<file path="config.mk">
export PLATFORM = asap7
export DESIGN_NAME = bcd_decoder_flat
export DESIGN_NICKNAME = d
export VERILOG_FILES = /design/src/rtl/bcd_decoder_if.sv /design/src/rtl/bcd_decoder.sv /design/src/flat_wrapper.sv
export SDC_FILE = /design/constraint.sdc
export NUM_CORES = 1
export LEC_CHECK = 0
export CAP_MARGIN = 10
export CORE_AREA = 2.5 2.5 6.6 6.8
export CORNER = BC
export DETAILED_ROUTE_END_ITERATION = 8
export DIE_AREA = 0 0 9.1 9.3
export DONT_BUFFER_PORTS = 1
export PLACE_DENSITY_LB_ADDON = 0.1
export SYNTH_ARGS = -nofsm -noshare
export SYNTH_HDL_FRONTEND = slang
export SYNTH_SLANG_ARGS = --single-unit
</file>
<file path="constraint.sdc">
# times in ps, capacitances in fF
create_clock -name clk -period 324 [get_ports clk]
set_input_delay 32.4 -clock clk [delete_from_list [all_inputs] [get_ports clk]]
set_output_delay 32.4 -clock clk [all_outputs]
set_load 2 [all_outputs]
</file>
<file path="src/rtl/bcd_decoder_if.sv">
// Digit/control bundle between the counting logic and one seven-segment decoder.
interface bcd_decoder_if;
    logic       en;
    logic [3:0] w;
    logic       blank;
    logic       lamp_test;
    logic [6:0] bcd;
    logic       err;

    modport master (
        output en,
        output w,
        output blank,
        output lamp_test,
        input  bcd,
        input  err
    );

    modport slave (
        input  en,
        input  w,
        input  blank,
        input  lamp_test,
        output bcd,
        output err
    );
endinterface

</file>
<file path="src/rtl/bcd_decoder.sv">
// Registered BCD-to-seven-segment decoder with lamp test, blanking and invalid-code flag.
// Segment bit order is {g,f,e,d,c,b,a}; ACTIVE_LOW selects common-anode drive.
module bcd_decoder #(
    parameter bit ACTIVE_LOW = 1'b1
) (
    input logic          clk,
    input logic          rst,
    bcd_decoder_if.slave bus
);

    localparam logic [6:0] SegOff = ACTIVE_LOW ? 7'h7F : 7'h00;

    logic [6:0] w_digit_on;
    logic       w_digit_valid;
    logic [6:0] w_on_next;
    logic       w_err_next;

    logic [6:0] r_bcd;
    logic       r_err;

    // Logical segment pattern, 1 = lit.
    always_comb begin
        w_digit_on    = 7'h00;
        w_digit_valid = 1'b1;
        case (bus.w)
            4'd0:    w_digit_on = 7'b0111111;
            4'd1:    w_digit_on = 7'b0000110;
            4'd2:    w_digit_on = 7'b1011011;
            4'd3:    w_digit_on = 7'b1001111;
            4'd4:    w_digit_on = 7'b1100110;
            4'd5:    w_digit_on = 7'b1101101;
            4'd6:    w_digit_on = 7'b1111101;
            4'd7:    w_digit_on = 7'b0000111;
            4'd8:    w_digit_on = 7'b1111111;
            4'd9:    w_digit_on = 7'b1101111;
            default: begin
                w_digit_on    = 7'h00;
                w_digit_valid = 1'b0;
            end
        endcase
    end

    always_comb begin
        w_on_next  = 7'h00;
        w_err_next = 1'b0;
        if (bus.lamp_test) begin
            w_on_next = 7'h7F;
        end else if (bus.blank) begin
            w_on_next = 7'h00;
        end else begin
            w_on_next  = w_digit_on;
            w_err_next = ~w_digit_valid;
        end
    end

    always_ff @(posedge clk) begin
        if (rst) begin
            r_bcd <= SegOff;
            r_err <= 1'b0;
        end else if (bus.en) begin
            r_bcd <= ACTIVE_LOW ? ~w_on_next : w_on_next;
            r_err <= w_err_next;
        end
    end

    assign bus.bcd = r_bcd;
    assign bus.err = r_err;

endmodule

</file>
<file path="src/flat_wrapper.sv">
// flat-port wrapper written by rule: the top's interface ports become plain ports
module bcd_decoder_flat 
#(
    parameter bit ACTIVE_LOW = 1'b1
)
  (clk, rst, bus_en, bus_w, bus_blank, bus_lamp_test, bus_bcd, bus_err);
  bcd_decoder_if bus_i ();
  input logic clk;
  input logic rst;
  input wire logic [$bits(bus_i.en)-1:0] bus_en;
  input wire logic [$bits(bus_i.w)-1:0] bus_w;
  input wire logic [$bits(bus_i.blank)-1:0] bus_blank;
  input wire logic [$bits(bus_i.lamp_test)-1:0] bus_lamp_test;
  output wire logic [$bits(bus_i.bcd)-1:0] bus_bcd;
  output wire logic [$bits(bus_i.err)-1:0] bus_err;
  assign bus_i.en = bus_en;
  assign bus_i.w = bus_w;
  assign bus_i.blank = bus_blank;
  assign bus_i.lamp_test = bus_lamp_test;
  assign bus_bcd = bus_i.bcd;
  assign bus_err = bus_i.err;
  bcd_decoder #(.ACTIVE_LOW(ACTIVE_LOW)) u_core (.clk(clk), .rst(rst), .bus(bus_i));
endmodule
</file>
<file path="asap7_excerpts/config.mk">
# From asap7/config.mk (excerpt)
# A value set with ?= is a default, which the design's own settings replace.
export DONT_USE_CELLS          = *x1p*_ASAP7* *xp*_ASAP7*
export DONT_USE_CELLS          += SDF* ICG*
export PLACE_DENSITY ?= 0.60
export MIN_ROUTING_LAYER       ?= M2
export MIN_CLK_ROUTING_LAYER   ?= M4
export MAX_ROUTING_LAYER       ?= M7
</file>
<file path="asap7_excerpts/tech.lef">
# From asap7/lef/asap7_tech_1x_201209.lef (excerpt)
LAYER M1
  TYPE ROUTING ;
  DIRECTION VERTICAL ;
  PITCH 0.036 ;
  WIDTH 0.018 ;
END M1
LAYER M2
  TYPE ROUTING ;
  DIRECTION HORIZONTAL ;
  WIDTH 0.018 ;
  PITCH 0.045 0.036 ;
END M2
LAYER M3
  TYPE ROUTING ;
  DIRECTION VERTICAL ;
  PITCH 0.036 ;
  WIDTH 0.018 ;
END M3
LAYER M4
  TYPE ROUTING ;
  DIRECTION HORIZONTAL ;
  PITCH 0.048 ;
  WIDTH 0.024 ;
END M4
LAYER M5
  TYPE ROUTING ;
  DIRECTION VERTICAL ;
  PITCH 0.048 ;
  WIDTH 0.024 ;
END M5
LAYER M6
  TYPE ROUTING ;
  DIRECTION HORIZONTAL ;
  PITCH 0.064 ;
  WIDTH 0.032 ;
END M6
LAYER M7
  TYPE ROUTING ;
  DIRECTION VERTICAL ;
  PITCH 0.064 ;
  WIDTH 0.032 ;
  TYPE ROUTING ;
  DIRECTION VERTICAL ;
END M7
# From asap7/lef/asap7sc7p5t_28_R_1x_220121a.lef (excerpt)
SITE asap7sc7p5t
  CLASS CORE ;
  SIZE 0.054 BY 0.270 ;
END asap7sc7p5t
</file>
<file path="asap7_excerpts/setRC.tcl">
# From asap7/setRC.tcl (excerpt)
# Resistance in kohm and capacitance in fF, per um of wire. Final timing uses extracted values instead.
set_layer_rc -layer M2 -resistance 4.62311E-02 -capacitance 1.84542E-01
set_layer_rc -layer M3 -resistance 3.63251E-02 -capacitance 1.53955E-01
set_layer_rc -layer M4 -resistance 2.03083E-02 -capacitance 1.89434E-01
set_layer_rc -layer M5 -resistance 1.93005E-02 -capacitance 1.71593E-01
set_layer_rc -layer M6 -resistance 1.18619E-02 -capacitance 1.76146E-01
set_layer_rc -layer M7 -resistance 1.25311E-02 -capacitance 1.47030E-01
set_wire_rc -signal -resistance 3.23151E-02 -capacitance 1.73323E-01
set_wire_rc -clock -resistance 5.13971E-02 -capacitance 1.44549E-01
</file>
<file path="asap7_excerpts/cells.lib">
/* Excerpt of the cell library that the flow read, with its values unchanged. It holds, for a
   selection of cell families, the type with the most instances after synthesis (run 1). It also
   covers part of the worst setup path after synthesis (run 1). Delay tables are given for some arcs
   of that path. Further tables are examples, with their first few index points only. Units and
   nominal conditions, the same in each file, are given once. Other cells, attributes and tables are
   omitted. */
/* asap7/lib/NLDM/asap7sc7p5t_AO_RVT_FF_nldm_211120.lib.gz */
library (asap7sc7p5t_AO_RVT_FF_nldm_211120) {
  delay_model : table_lookup;
  capacitive_load_unit (1,ff);
  leakage_power_unit : "1pW";
  time_unit : "1ps";
  voltage_unit : "1V";
  nom_temperature : 0;
  nom_voltage : 0.77;
  operating_conditions (PVT_0P77V_0C) {
    process : 1;
    temperature : 0;
    voltage : 0.77;
  }
  cell (AO221x1_ASAP7_75t_R) {
    area : 0.1458;
    leakage_power () {
      value : 77.6341;
    }
    pin (Y) {
      direction : output;
      function : "(A1 * A2) + (B1 * B2) + (C)";
    }
    pin (A1) {
      direction : input;
      capacitance : 0.524398;
    }
    pin (A2) {
      direction : input;
      capacitance : 0.490212;
    }
    pin (B1) {
      direction : input;
      capacitance : 0.570435;
    }
    pin (B2) {
      direction : input;
      capacitance : 0.537586;
    }
    pin (C) {
      direction : input;
      capacitance : 0.534412;
    }
  }
}
/* asap7/lib/NLDM/asap7sc7p5t_INVBUF_RVT_FF_nldm_220122.lib.gz */
library (asap7sc7p5t_INVBUF_RVT_FF_nldm_211120) {
  lu_table_template (delay_template_7x7_x1) {
    variable_1 : input_net_transition;
    variable_2 : total_output_net_capacitance;
  }
  cell (INVx1_ASAP7_75t_R) {
    area : 0.04374;
    leakage_power () {
      value : 32.6162;
    }
    pin (Y) {
      direction : output;
      function : "!A";
    }
    pin (A) {
      direction : input;
      capacitance : 0.683716;
    }
  }
  cell (INVx2_ASAP7_75t_R) {
    area : 0.05832;
    pin (Y) {
      direction : output;
      function : "!A";
      timing () {
        related_pin : "A";
        timing_sense : negative_unate;
        timing_type : combinational;
        cell_rise (delay_template_7x7_x1) {
          index_1 ("5, 10, 20, 40, 80, 160, 320");
          index_2 ("1.44, 2.88, 5.76, 11.52, 23.04, 46.08, 92.16");
          values ( \
            "4.89116, 6.83512, 10.7036, 18.2808, 33.4802, 63.7118, 124.294", \
            "6.27745, 8.52927, 12.3304, 19.9639, 35.1223, 65.3697, 125.889", \
            "8.25895, 11.2629, 15.8389, 23.4689, 38.5453, 68.7406, 129.233", \
            "10.978, 14.9511, 21.1601, 30.3434, 45.7047, 75.9444, 136.188", \
            "14.7425, 20.1642, 28.4331, 40.8575, 59.4439, 89.9515, 150.031", \
            "20.3441, 27.3995, 38.5863, 55.3843, 80.322, 117.479, 178.268", \
            "28.7247, 38.2065, 52.6754, 75.2637, 109.333, 159.068, 234.122" \
          );
        }
      }
    }
    pin (A) {
      direction : input;
      capacitance : 1.32045;
    }
  }
}
/* asap7/lib/NLDM/asap7sc7p5t_OA_RVT_FF_nldm_211120.lib.gz */
library (asap7sc7p5t_OA_RVT_FF_nldm_211120) {
  cell (OA21x2_ASAP7_75t_R) {
    area : 0.10206;
    leakage_power () {
      value : 118.393;
    }
    pin (Y) {
      direction : output;
      function : "(A1 * B) + (A2 * B)";
    }
    pin (A1) {
      direction : input;
      capacitance : 0.618357;
    }
    pin (A2) {
      direction : input;
      capacitance : 0.64849;
    }
    pin (B) {
      direction : input;
      capacitance : 0.636321;
    }
  }
}
/* asap7/lib/NLDM/asap7sc7p5t_SIMPLE_RVT_FF_nldm_211120.lib.gz */
library (asap7sc7p5t_SIMPLE_RVT_FF_nldm_250407) {
  lu_table_template (delay_template_7x7) {
    variable_1 : input_net_transition;
    variable_2 : total_output_net_capacitance;
  }
  cell (AND3x1_ASAP7_75t_R) {
    area : 0.08748;
    pin (Y) {
      direction : output;
      function : "(A * B * C)";
      timing () {
        related_pin : "A";
        timing_sense : positive_unate;
        timing_type : combinational;
        cell_rise (delay_template_7x7) {
          index_1 ("5, 10, 20, 40, 80, 160, 320");
          index_2 ("0.72, 1.44, 2.88, 5.76, 11.52, 23.04, 46.08");
          values ( \
            "16.0344, 18.6404, 23.0903, 31.0843, 46.3355, 76.5464, 136.823", \
            "17.3127, 19.9042, 24.3472, 32.3537, 47.6155, 77.8285, 138.107", \
            "19.8466, 22.4517, 26.9087, 34.9106, 50.1874, 80.3965, 140.697", \
            "23.2598, 25.891, 30.4629, 38.6268, 53.9673, 84.1819, 144.492", \
            "28.0943, 30.7526, 35.2763, 43.4149, 58.9087, 89.3045, 149.595", \
            "34.8629, 37.6854, 42.2992, 50.426, 65.7889, 96.2693, 156.899", \
            "44.3464, 47.5245, 52.4611, 60.7998, 76.2058, 106.644, 167.15" \
          );
        }
      }
    }
    pin (A) {
      direction : input;
      capacitance : 0.653322;
    }
    pin (B) {
      direction : input;
      capacitance : 0.612447;
    }
    pin (C) {
      direction : input;
      capacitance : 0.645417;
    }
  }
}
/* asap7/lib/NLDM/asap7sc7p5t_SEQ_RVT_FF_nldm_220123.lib */
library (asap7sc7p5t_SEQ_RVT_FF_nldm_220123) {
  power_lut_template (passive_power_template_7x1) {
    variable_1 : input_transition_time;
  }
  cell (DFFHQNx1_ASAP7_75t_R) {
    area : 0.2916;
    leakage_power () {
      value : 150.698;
    }
    pin (QN) {
      direction : output;
      function : "IQN";
    }
    pin (CLK) {
      direction : input;
      capacitance : 0.52201;
      internal_power () {
        when : "(!D * !QN)";
        fall_power (passive_power_template_7x1) {
          index_1 ("5, 10, 20");
          values ( \
            "0.729938, 0.724046, 0.718802" \
          );
        }
      }
    }
    pin (D) {
      direction : input;
      capacitance : 0.62135;
    }
    ff (IQN,IQNN) {
      clocked_on : "CLK";
      next_state : "!D";
    }
  }
}
</file>
Word-level counts from Yosys, hierarchy flattened
Cells that the tools add are included.
- shifts and indexed selects: 0
- bitwise logic cells: 2
- multiply operators: 0
- order comparisons: 0
- div/mod/pow operators: 0
- add/subtract/negate cells: 0
- reduce and logical (&&, ||, !) cells: 2
- eq/ne operators: 9
- mux-type cells: 6
- operators by type and width (operator ; count):
    case mux 7 bit (10 select lines) ; 1
    equality test 4 x 3 -> 1 bit (second input constant) ; 4
    two-way mux 7 bit ; 2
    OR reduction 10 bit ; 1
    equality test 4 x 2 -> 1 bit (second input constant) ; 2
    equality test 4 bit (second input constant) ; 2
    inverter 7 bit ; 1
    equality test 4 x 1 -> 1 bit (second input constant) ; 1
    logical NOT 4 bit ; 1
    two-way mux 1 bit ; 3
    inverter 1 bit ; 1
- latch bits: 0
- memory bits (writable): 0
- register bits: 8
- word-level logic and storage cells: 21
- output and inout port bits: 8
- ROM bits: 0
- memories kept: 0
- input bits: 9

Depth between registers and ports, before layout
Gate-level depths: netlist (run 1).
- word-level depth: 6
- depth in mapped cells: 5
- mapped depth without buffers: 4

Least setup slack after synthesis (run 1)
No wires, ideal clock.
- path type: input to register
- start point: in bus_w[2]
- end point: reg u_core.r_bcd[3], in the netlist u_core.bus.bcd[3]
- setup slack: 195.8 ps
- data required time: 308.7 ps
- stages: 5
- setup time: 15.3 ps
- buffers on the path: 1
- arrival time: 112.9 ps
- cell sequence: BUFx6f INVx2 AND3x1 OA31x2 AO221x2
- cells in the longest elaborated chain, start to end: 5
- elaborated cells on any way between the ends: 14
- classes of those cells: eq/ne: 9; mux: 3; bitwise: 1; reduce/logical: 1
- RTL lines (item ; RTL line ; RTL):
    start, declared ; flat_wrapper.sv:11 ; input wire logic [$bits(bus_i.w)-1:0] bus_w;
    equality test 4 bit, or another cell as far along ; bcd_decoder.sv:25 ; case (bus.w)
    case mux 7 bit (10 select lines) (*) ; bcd_decoder.sv:25 ;
    two-way mux 7 bit (*) ; bcd_decoder.sv:48 ; end else if (bus.blank) begin
    two-way mux 7 bit (*) ; bcd_decoder.sv:46 ; if (bus.lamp_test) begin
    inverter 7 bit (*) ; bcd_decoder.sv:61 ; r_bcd <= ACTIVE_LOW ? ~w_on_next : w_on_next;
    end signal, assigned ; bcd_decoder.sv:58 ; r_bcd <= SegOff;
    end signal, assigned ; bcd_decoder.sv:61 ;
    end, declared ; bcd_decoder.sv:18 ; logic [6:0] r_bcd;
Mark *: on every way between the ends. The rest lies on a longest branch, timed or not.
A chain may end at the register's enable or synchronous reset.

Worst setup path after layout (run 1)
- start point: reg u_core.r_err, in the netlist u_core.bus.err
- end point: out bus_err
- RTL lines (item ; RTL line ; RTL):
    start, declared ; bcd_decoder.sv:19 ; logic r_err;
    start signal, assigned ; bcd_decoder.sv:62 ; r_err <= w_err_next;
    end, declared ; flat_wrapper.sv:15 ; output wire logic [$bits(bus_i.err)-1:0] bus_err;
No word-level cell between the ends.

Use of the excerpt's cells after synthesis (run 1)
- cells by type (library cell ; count ; area (µm²)):
    INVx1 ; 10 ; 0.437
    DFFHQNx1 ; 8 ; 2.333
    AO221x1 ; 7 ; 1.021
    OA21x2 ; 3 ; 0.306
    INVx2 ; 2 ; 0.117
    AND3x1 ; 1 ; 0.087
    types not in the excerpt (16) ; 27 ; 2.974
    total ; 58 ; 7.275

Slew, load and delay along the worst setup path after synthesis (run 1)
No wires, ideal clock.
- path type: input to register
- input arrival: 32.4 ps
- arcs (library cell ; timing arc ; edges ; input slew (ps) ; fanout ; load capacitance (fF) ; arc delay (ps)):
    BUFx6f ; A->Y ; fall->fall ; 0.0 ; 7 ; 5.86 ; 11.7
    INVx2 ; A->Y ; fall->rise ; 8.3 ; 5 ; 3.82 ; 9.2
    AND3x1 ; A->Y ; rise->rise ; 13.2 ; 1 ; 0.97 ; 19.0
    OA31x2 ; A2->Y ; rise->rise ; 10.8 ; 2 ; 1.11 ; 20.3
    AO221x2 ; B1->Y ; rise->rise ; 8.9 ; 1 ; 0.62 ; 20.3
- arrival time: 112.9 ps
- data required time: 308.7 ps
- setup slack: 195.8 ps

==> results of run 1 <==
worst max path at each step:
stage                                            from                             end  cells after the start
final                     u_core.bus.err$_SDFFE_PP0P_                         bus_err                      1
after global routing      u_core.bus.err$_SDFFE_PP0P_                         bus_err                      1
after CTS                 u_core.bus.err$_SDFFE_PP0P_                         bus_err                      1
after detailed placement                       bus_en  u_core.bus.bcd[3]$_SDFFE_PP1P_                      4
after global placement                         bus_en  u_core.bus.bcd[3]$_SDFFE_PP1P_                      4
after floorplan                              bus_w[2]  u_core.bus.bcd[3]$_SDFFE_PP1P_                      5
Yosys cell counts, types with 2 or more instances:
cell	n
AO21x1	6
DFFHQNx1	8
OA21x2	3
OR4x1	2
AO221x1	7
BUFx6f	2
INVx1	10
OR2x2	3
INVx2	2
NOR2x1	3
stage by stage:
stage | instances | instance area (µm²) | hold WS, ps | power [W]
finish | 89 | 8.08 | 8.25 | 0.0000814
global route | 89 | 8.08 | 6.84 | 0.0000841
CTS | 88 | 8.00 | 0.0428 | 0.0000817
detailed placement | 85 | 7.79 | 30.2 | 0.0000584
global placement | 85 | 7.79 | 30.0 | 0.0000584
floorplan | 58 | 7.28 | 28.7 | 0.0000601
final cells by class:
| type | count | area share |
|---|---|---|
| Multi-Input combinational cell | 34 | 0.486 |
| Sequential cell | 8 | 0.289 |
| Tap cell | 30 | 0.108 |
| Inverter | 13 | 0.0812 |
| Clock buffer | 3 | 0.0271 |
| Timing Repair Buffer | 1 | 0.00903 |
per-layer routing:
layer	vias to the layer above	track usage
M7	-	0
M6	0	0
M5	0	0.0215
M4	13	0.0169
M3	29	0.0375
M2	221	0.0311
M1	205	-
state kept, by name, summed over array words and instances (netlist names):
name / flops
u_core.bus.bcd: 7
u_core.bus.err: 1
power by group through the flow:
stage | clock (W) | sequential, W | combinational [W]
finish | 0.0000240 | 0.0000408 | 0.0000166
global route | 0.0000255 | 0.0000409 | 0.0000177
CTS | 0.0000243 | 0.0000408 | 0.0000166
detailed placement | 0 | 0.0000418 | 0.0000165
global placement | 0 | 0.0000418 | 0.0000165
floorplan | 0 | 0.0000418 | 0.0000183
repair_timing:
item	4_1_cts	5_1_grt
endpoints found under the setup margin	0	0
hold buffers	0	1
hold endpoints to repair	0	1
setup buffers	0	0
cell families after synthesis:
group | after synthesis | synth area share
AOI/OAI and AO/OA | 21 | 0.359
xor gates and xnor gates | 2 | 0.0441
buffers and inverters | 16 | 0.140
DFF | 8 | 0.321
and+or+nand+nor | 11 | 0.136
==> results.md, run 1 <==
* Status: finished, final reports clean
* Via/cell ratio at 5.26
* Synth top area cells: DFFHQNx1 (32%), AO221x1 (14%), AO21x1 (7.2%)
* Clk pwr share at 0.295
* Num CTS Buffers at 3
* Setup violators final at 0
* Worst hold path class: primary input to flip-flop
* Initial Utilization at 0.444
* Worst Path Buf+Inv at 1
* Ports at 17
* Num rows at 15
* Hold EP: u_core.bus.bcd[1]$_SDFFE_PP1P_
* Number of max-cap violations at 0
* Worst-path clk slew at 11 ps
* Via Count at 468
* Area growth syn-to-layout at 11.0%
* Final min period at 111 ps
* Ys async rst share at 0
* Seq. cell area at 2.33 µm²
* YS warnings at 1
* WS Path Type: flip-flop to output port
* Diodes inserted at 0
* Final period utilization at 0.343
* First-pass GRT wire length at 218 µm
* Gr ovfl total at 0
* Fin worst setup slack at approximately 210 ps
* Arrival @ worst endpoint at 79 ps
* Post-DR wirelength/cell at between 1.5 and 2 µm
* Commonest cells after routing, fill and taps aside: INVx1 (10), DFFHQNx1 (8), AO221x1 (7)
* Die area at roughly 85 µm²
* Root buf cell: BUFx2
* Number of filler cells placed in the layout at 90
* Fmax achieved at 8990 MHz
* Util after Layout at 0.492
* Worst path slowest cell: DFFHQNx1
* Die span in x at 9.10 µm
* Hold Fails Final Rpt at 0
* Synth area leader: DFFHQNx1
* Part of the power in registers at 0.502
* Commonest non-fill, non-tap cell in the layout: INVx1
* Final Skew at 0 ps
* M4 wire len at between 20 and 30 µm
* Setup TNS at 0 ps
* Gr usage total at 0.0214
* CP max stage delay at 38 ps
* Startpoint class of the critical path: flip-flop
* DRC viols at 0
* Main flop type after synthesis: DFFHQNx1
* Seq/Total Area, Yosys at 0.321
* Sw power at 0.0000205 W
* M3 WL at approximately 60 µm
* Critical Path RT at 292 ps
* GP Congestion at 0.490
* DP HPWL at 125 µm
* Resized Gates After CTS at 0
* Clk sinks at 8
* Share of the synthesized area in the top cell type at 0.321
* Combinational group share of total power at 0.204
* R2R depth at 2
* CP Capture Type: output port
* Mean Syn Cell Area at 0.125 µm²
* CTS tree: built
* Reg2Reg Setup Slack at 244 ps
* Drt first pass iters at 2
* Netlist Area Pre-Place at 7.28 µm²
* Fin nets at 70
* R2R Path Start: u_core.bus.bcd[3]$_SDFFE_PP1P_
* Crit-path max FO at 2
* Syn_nets at 67
* Layout cell share with drive strength beyond 1 at 0.305
* Wl on M2 at 41 µm
* Clk Latency, worst-skew pair at 27 ps
* Total Wirelength at 142 µm
* Die height at 9.30 µm
* CP cell instances: INVx1
* P_int at 0.0000609 W
* Place WS at 203 ps
* Cell variety after synth at 22
* Placeable core area at 16.4 µm²
* Sw frac at 0.252
* ANT nets after route at 0
* Hold Crit Start: rst
* Hold Crit Depth at 1
* Multi-input gate area at approximately 3.9 µm²
* Slew of the pin with the lowest slew margin at 28.0 ps
* CTS Buffer Depth at 2
* Reg-to-Reg End: u_core.bus.bcd[3]$_SDFFE_PP1P_
* Pwr per Cell Area at around 10000 mW/mm²
* Vias in the first global route at 473
* Largest net degree at the start of global routing at 10
* Max-slew headroom at the worst pin at 0.912
* VDD IR max at 1960 µV
* Synthesis-stage register bit count at 8
* Highest Signal Layer: M5
* RSZ-0062 raised after global routing: no
* Mapped Cells at 58
* I/O Buffers at 0
* Htree depth at 1
* Fin. max-slew vios at 0
* Static Leak at 3.98 nW
* Number of DRC markers in iteration 0 at 2
* Top delay family on crit path: flip-flops
Power figures use the tool's default switching activity.
==> run 2, diff against run 1 <==
--- a/config.mk
+++ b/config.mk
@@ -5,6 +5,7 @@
 export SDC_FILE = /design/constraint.sdc
 export NUM_CORES = 1
 export LEC_CHECK = 0
+export ABC_AREA = 1
 export CAP_MARGIN = 10
 export CORE_AREA = 2.5 2.5 6.6 6.8
 export CORNER = BC
==> constraint.sdc (replaced) <==
# times in ps, capacitances in fF
create_clock -name clk -period 100 [get_ports clk]
set_input_delay 10 -clock clk [delete_from_list [all_inputs] [get_ports clk]]
set_output_delay 10 -clock clk [all_outputs]
set_load 2 [all_outputs]
==> results.md, run 2 <==
* Final Skew at 0 ps
* R2R Path Start: u_core.bus.err$_SDFFE_PP0P_
* CTS tree: built
* Hold Crit Depth at 3
* Final period utilization at 0.958
* First-pass GRT wire length at 260 µm
* RSZ-0062 raised after global routing: no
* DRC viols at 0
* Hold Fails Final Rpt at 0
* WHS at around 2 ps
* Die height at 9.30 µm
* WS Path Type: flip-flop to flip-flop
* Slew of the pin with the lowest slew margin at 43.5 ps
* Worst-path clk slew at 12 ps
* Num CTS Buffers at 3
* Clk Latency, worst-skew pair at 27 ps
* Synth area leader: DFFHQNx1
* Setup TNS at 0 ps
* DP HPWL at 125 µm
* Worst hold path class: primary input to flip-flop
* Fin worst setup slack at 4.20 ps
* YS warnings at 1
* Fin nets at 92
* Syn_nets at slightly above 80
* Arrival @ worst endpoint at 118 ps
* Post-DR wirelength/cell at 1.41 µm
* CTS Buffer Depth at 2
* Ys async rst share at 0
* Crit-path max FO at 2
* Reg-to-Reg End: u_core.bus.err$_SDFFE_PP0P_
* Num rows at 15
* Commonest cells after routing, fill and taps aside: INVx1 (12), NAND2x1 (12), BUFx2 (11)
* Via/cell ratio at 5.21
* Fmax achieved at 10400 MHz
* Place WS at 8.81 ps
* CP max stage delay at 38 ps
* Via Count at 578
* Number of filler cells placed in the layout at 101
* Total Wirelength at roughly 160 µm
* Die span in x at between 9 and 10 µm
* Wl on M2 at a little over 60 µm
* Top delay family on crit path: flip-flops
* Setup violators final at 0
* Hold EP: u_core.bus.bcd[6]$_SDFFE_PP1P_
* Static Leak at between 5 and 6 nW
* Status: finished, final reports clean
* Worst path slowest cell: DFFHQNx1
* Number of flip-flops under the largest register name at 7
* Max-slew headroom at the worst pin at 0.864
* Synth top area cells: DFFHQNx1 (29%), NAND2x1 (13%), OAI21x1 (13%)
* CP cell instances: OR2x2 -> AOI21x1 -> BUFx2 -> BUFx2
* Netlist Area Pre-Place at 8.06 µm²
* Initial Utilization at 0.492
* Root buf cell: BUFx2
* Seq/Total Area, Yosys at 0.289
* Reg2Reg Setup Slack at 4 ps
* Hold Crit Start: bus_en
* Gr usage total at 0.0250
* Htree depth at 1
* Pwr per Cell Area at approximately 31000 mW/mm²
* Share of the synthesized area in the top cell type at 0.289
* M4 wire len at around 20 µm
* Startpoint class of the critical path: flip-flop
* Mean Syn Cell Area at 0.112 µm²
* R2R depth at 4
* Cell variety after synth at 20
* Most frequent cells after synthesis: INVx1 (12), NAND2x1 (12), OAI21x1 (9), DFFHQNx1 (8), OA21x2 (8)
* Mapped Cells at 72
* Final min period at 95.8 ps
* Ports at 17
* Number of DRC markers in iteration 0 at 0
* Placeable core area at 16.4 µm²
* Clk sinks at 8
* Most used cell, CP: BUFx2
* Layout cell share with drive strength beyond 1 at 0.346
* ANT nets after route at 0
* Fin. max-slew vios at 0
* M3 WL at around 62 µm
* Number of max-cap violations at 0
* Worst Path Buf+Inv at 2
* DP Cell Count at 100
* Synthesis-stage register bit count at 8
* Die area at 84.6 µm²
* CP Capture Type: flip-flop
* Final cell count without fillers at 111
* VDD IR max at between 6000 and 7000 µV
* Critical Path RT at 122 ps
* Diodes inserted at 0
* Main flop type after synthesis: DFFHQNx1
* Largest net degree at the start of global routing at 8
* I/O Buffers at 0
* GP Congestion at between 0.4 and 0.5
* Vias in the first global route at about 590
* Gr ovfl total at 0
* Drt first pass iters at 1
* Post-CTS Setup Bufs at 0
* Area growth syn-to-layout at 17.9%
## run 2: cells by family (layout without fill, tap and decap cells)
family | count (synthesis) | count (layout) | synth area share
adders and majority gates | 1 | 1 | 0.0163
DFF | 8 | 8 | 0.289
and+or+nand+nor | 24 | 24 | 0.277
buffers and inverters | 18 | 27 | 0.125
AOI/OAI and AO/OA | 21 | 21 | 0.293
## run 2: worst max path at each step
stage / startpoint / endpoint / slack [ps] / depth (start not counted)
6_report: u_core.bus.err$_SDFFE_PP0P_ / u_core.bus.err$_SDFFE_PP0P_ / 4 / 4
5_1_grt: u_core.bus.err$_SDFFE_PP0P_ / u_core.bus.err$_SDFFE_PP0P_ / 1 / 4
4_1_cts: u_core.bus.err$_SDFFE_PP0P_ / u_core.bus.err$_SDFFE_PP0P_ / 5 / 4
3_5_place_dp: bus_w[0] / u_core.bus.bcd[3]$_SDFFE_PP1P_ / 9 / 4
3_3_place_gp: bus_w[0] / u_core.bus.bcd[3]$_SDFFE_PP1P_ / 9 / 4
2_1_floorplan: bus_w[1] / u_core.bus.bcd[0]$_SDFFE_PP1P_ / 7 / 5
## run 2: where the power goes
group / total (W) / switching [W] / internal [W]
Combinational: 0.0000764 / 0.0000453 / 0.0000311
Sequential: 0.000134 / 0.00000447 / 0.000130
Clock: 0.0000806 / 0.0000404 / 0.0000402
Total: 0.000291 / 0.0000902 / 0.000201
## run 2: per-stage QoR
| stage | area, µm² | total power [W] | util |
|---|---|---|---|
| 2_1_floorplan | 8.06 | 0.000207 | - |
| 3_3_place_gp | 8.70 | 0.000206 | 0.531 |
| 3_5_place_dp | 8.70 | 0.000205 | 0.531 |
| 5_1_grt | 9.51 | 0.000302 | 0.580 |
| 4_1_cts | 9.51 | 0.000293 | 0.580 |
| 6_report | 9.51 | 0.000291 | 0.580 |
## run 2: layer usage
metal  up-vias  track usage  part of all wire
M1         242            -                 -
M2         299       0.0507              0.39
M3          25       0.0404              0.39
M4          12       0.0189              0.13
M5           0       0.0148             0.070
M6           0            0                 0
M7           -            0                 0
## run 2: area by class of cell
class,count,area [µm²],share of cell area
multi-input combinational,46,4.72,0.497
sequential,8,2.33,0.245
clock buffer,3,0.219,0.0230
tap,30,0.875,0.0920
inverter,16,0.773,0.0813
timing repair buffer,8,0.583,0.0613
## run 2: timing repair
action                    CTS  global route
hold endpoints to repair    8             0
gates resized for setup     0             0
hold buffers                8             0
## run 2: worst register-to-register path: cells and delay by family, from the launching register on
family                 cells  stage delay, ps
DFF                        1              38
buffers and inverters      2              25
and+or+nand+nor            1              20
AOI/OAI and AO/OA          1               8
==> run 3, diff against run 2 <==
--- a/config.mk
+++ b/config.mk
@@ -9,6 +9,7 @@
 export CAP_MARGIN = 10
 export CORE_AREA = 2.5 2.5 6.6 6.8
 export CORNER = BC
+export CTS_BUF_LIST = BUFx4_ASAP7_75t_R
 export DETAILED_ROUTE_END_ITERATION = 8
 export DIE_AREA = 0 0 9.1 9.3
 export DONT_BUFFER_PORTS = 1
==> results.md, run 3 (same netlist as run 2, synthesis figures left out) <==
* Number of filler cells placed in the layout at 104
* Worst-path clk slew at 10 ps
* Resized Gates After CTS at 0
* Wl on M2 at 60 µm
* CTS tree: built
* Diodes inserted at 0
* Gr ovfl total at 0
* Clk sinks at 8
* Fmax achieved at 10400 MHz
* DP Cell Count at 100
* First-pass GRT wire length at ~260 µm
* Reg-to-Reg End: u_core.bus.bcd[3]$_SDFFE_PP1P_
* Post-CTS Setup Bufs at 0
* Top delay family on crit path: flip-flops
* Critical Path RT at 90 ps
* Status: finished, final reports clean
* Hold Fails Final Rpt at 0
* Layout cell share with drive strength beyond 1 at 0.391
* CP max stage delay at 37 ps
* GP Congestion at 0.488
* Slew of the pin with the lowest slew margin at 43.5 ps
* CTS Buffer Depth at 2
* Num CTS Buffers at 3
* DRC viols at 0
* Commonest cells after routing, fill and taps aside: BUFx2 (14), INVx1 (12), NAND2x1 (12)
* Number of max-cap violations at 0
* Vias in the first global route at 581
* Commonest non-fill, non-tap cell in the layout: BUFx2
* Drt first pass iters at 1
* Final min period at approximately 96 ps
* Number of DRC markers in iteration 0 at 0
* Via Count at 594
* Placeable core area at ~16 µm²
* Fin. max-slew vios at 0
* Largest net degree at the start of global routing at 10
* Initial Utilization at 0.492
* Htree depth at 1
* R2R depth at 3
* RSZ-0062 raised after global routing: no
* Final Skew at 0 ps
* Gr usage total at 0.0246
* CP cell instances: INVx1
* Worst path slowest cell: DFFHQNx1
* Via/cell ratio at 5.08
* Fin nets at 98
* Final period utilization at 0.958
* Number of flip-flops under the largest register name at 7
* Setup violators final at 0
* Clk Latency, worst-skew pair at 34 ps
* Hold buffer count at CTS at 14
* Root buf cell: BUFx4
* Max-slew headroom at the worst pin at 0.864
* Num rows at 15
* Worst hold path class: primary input to flip-flop
* Final cell count without fillers at 117
* CP Capture Type: output port
* Seq. cell area at 2.33 µm²
* Arrival @ worst endpoint at 86 ps
* Post-DR wirelength/cell at 1.33 µm
* Hold Crit Depth at 3
* WS Path Type: flip-flop to output port
* ANT nets after route at 0
* Total Wirelength at 156 µm
* Hold Crit Start: bus_w[0]
* Worst Path Buf+Inv at 1
* Static Leak at approximately 5.6 nW
* Reg2Reg Setup Slack at 15 ps
* Die height at 9.30 µm
* Crit-path max FO at 2
* Startpoint class of the critical path: flip-flop
* Multi-input gate area at 4.72 µm²
* Fin worst setup slack at roughly 4.2 ps
* Util after Layout at 0.612
* VDD IR max at 8240 µV
* Area growth syn-to-layout at 24.4%
* Die span in x at 9.10 µm
* R2R Path Start: u_core.bus.bcd[3]$_SDFFE_PP1P_
* M4 wire len at 21 µm
* Die area at between 80 and 90 µm²
* Hold EP: u_core.bus.bcd[4]$_SDFFE_PP1P_
* M3 WL at roughly 65 µm
* Place WS at 8.81 ps
* Pwr per Cell Area at 33000 mW/mm²
* Setup TNS at 0 ps
* Ports at 17
* DP HPWL at 125 µm
* I/O Buffers at 0
-- run 3: worst min-delay path, cell delays in order --
cell and delay (ps):
OR3x1 21, OAI21x1 9, NAND2x1 5
-- run 3: final cells by class --
type,count,area share
clock buffers,3,0.0305
inverters,16,0.0770
multi-input cells,46,0.471
flip-flops and latches,8,0.233
well taps,30,0.0872
repair buffers,14,0.102
-- run 3: worst max path at each step --
stage / start / to / slack [ps] / cells after the start
2_1_floorplan: bus_w[1] / u_core.bus.bcd[0]$_SDFFE_PP1P_ / 7 / 5
3_3_place_gp: bus_w[0] / u_core.bus.bcd[3]$_SDFFE_PP1P_ / 9 / 4
3_5_place_dp: bus_w[0] / u_core.bus.bcd[3]$_SDFFE_PP1P_ / 9 / 4
4_1_cts: u_core.bus.bcd[6]$_SDFFE_PP1P_ / bus_bcd[6] / 4 / 1
5_1_grt: u_core.bus.bcd[3]$_SDFFE_PP1P_ / bus_bcd[3] / 0.8 / 1
6_report: u_core.bus.err$_SDFFE_PP0P_ / bus_err / 4 / 1
-- run 3: stage by stage --
step	hold slack (ps)	power (W)	instance area (µm²)
after floorplan	4.73	0.000207	8.06
after global placement	5.18	0.000206	8.70
after detailed placement	5.22	0.000205	8.70
after CTS	0.128	0.000334	10.0
after global routing	0.609	0.000342	10.0
final	0.368	0.000331	10.0
-- run 3: layer usage --
metal,vias to the layer above,share of wire,GRT usage
M1,254,-,-
M5,0,0.058,0.0134
M2,303,0.38,0.0482
M7,-,0,0
M6,0,0,0
M3,26,0.42,0.0415
M4,11,0.13,0.0194
-- run 3: power breakdown --
group / internal, W / switching (W)
clock: 0.0000714 / 0.0000403
combinational: 0.0000361 / 0.0000490
sequential: 0.000130 / 0.00000450
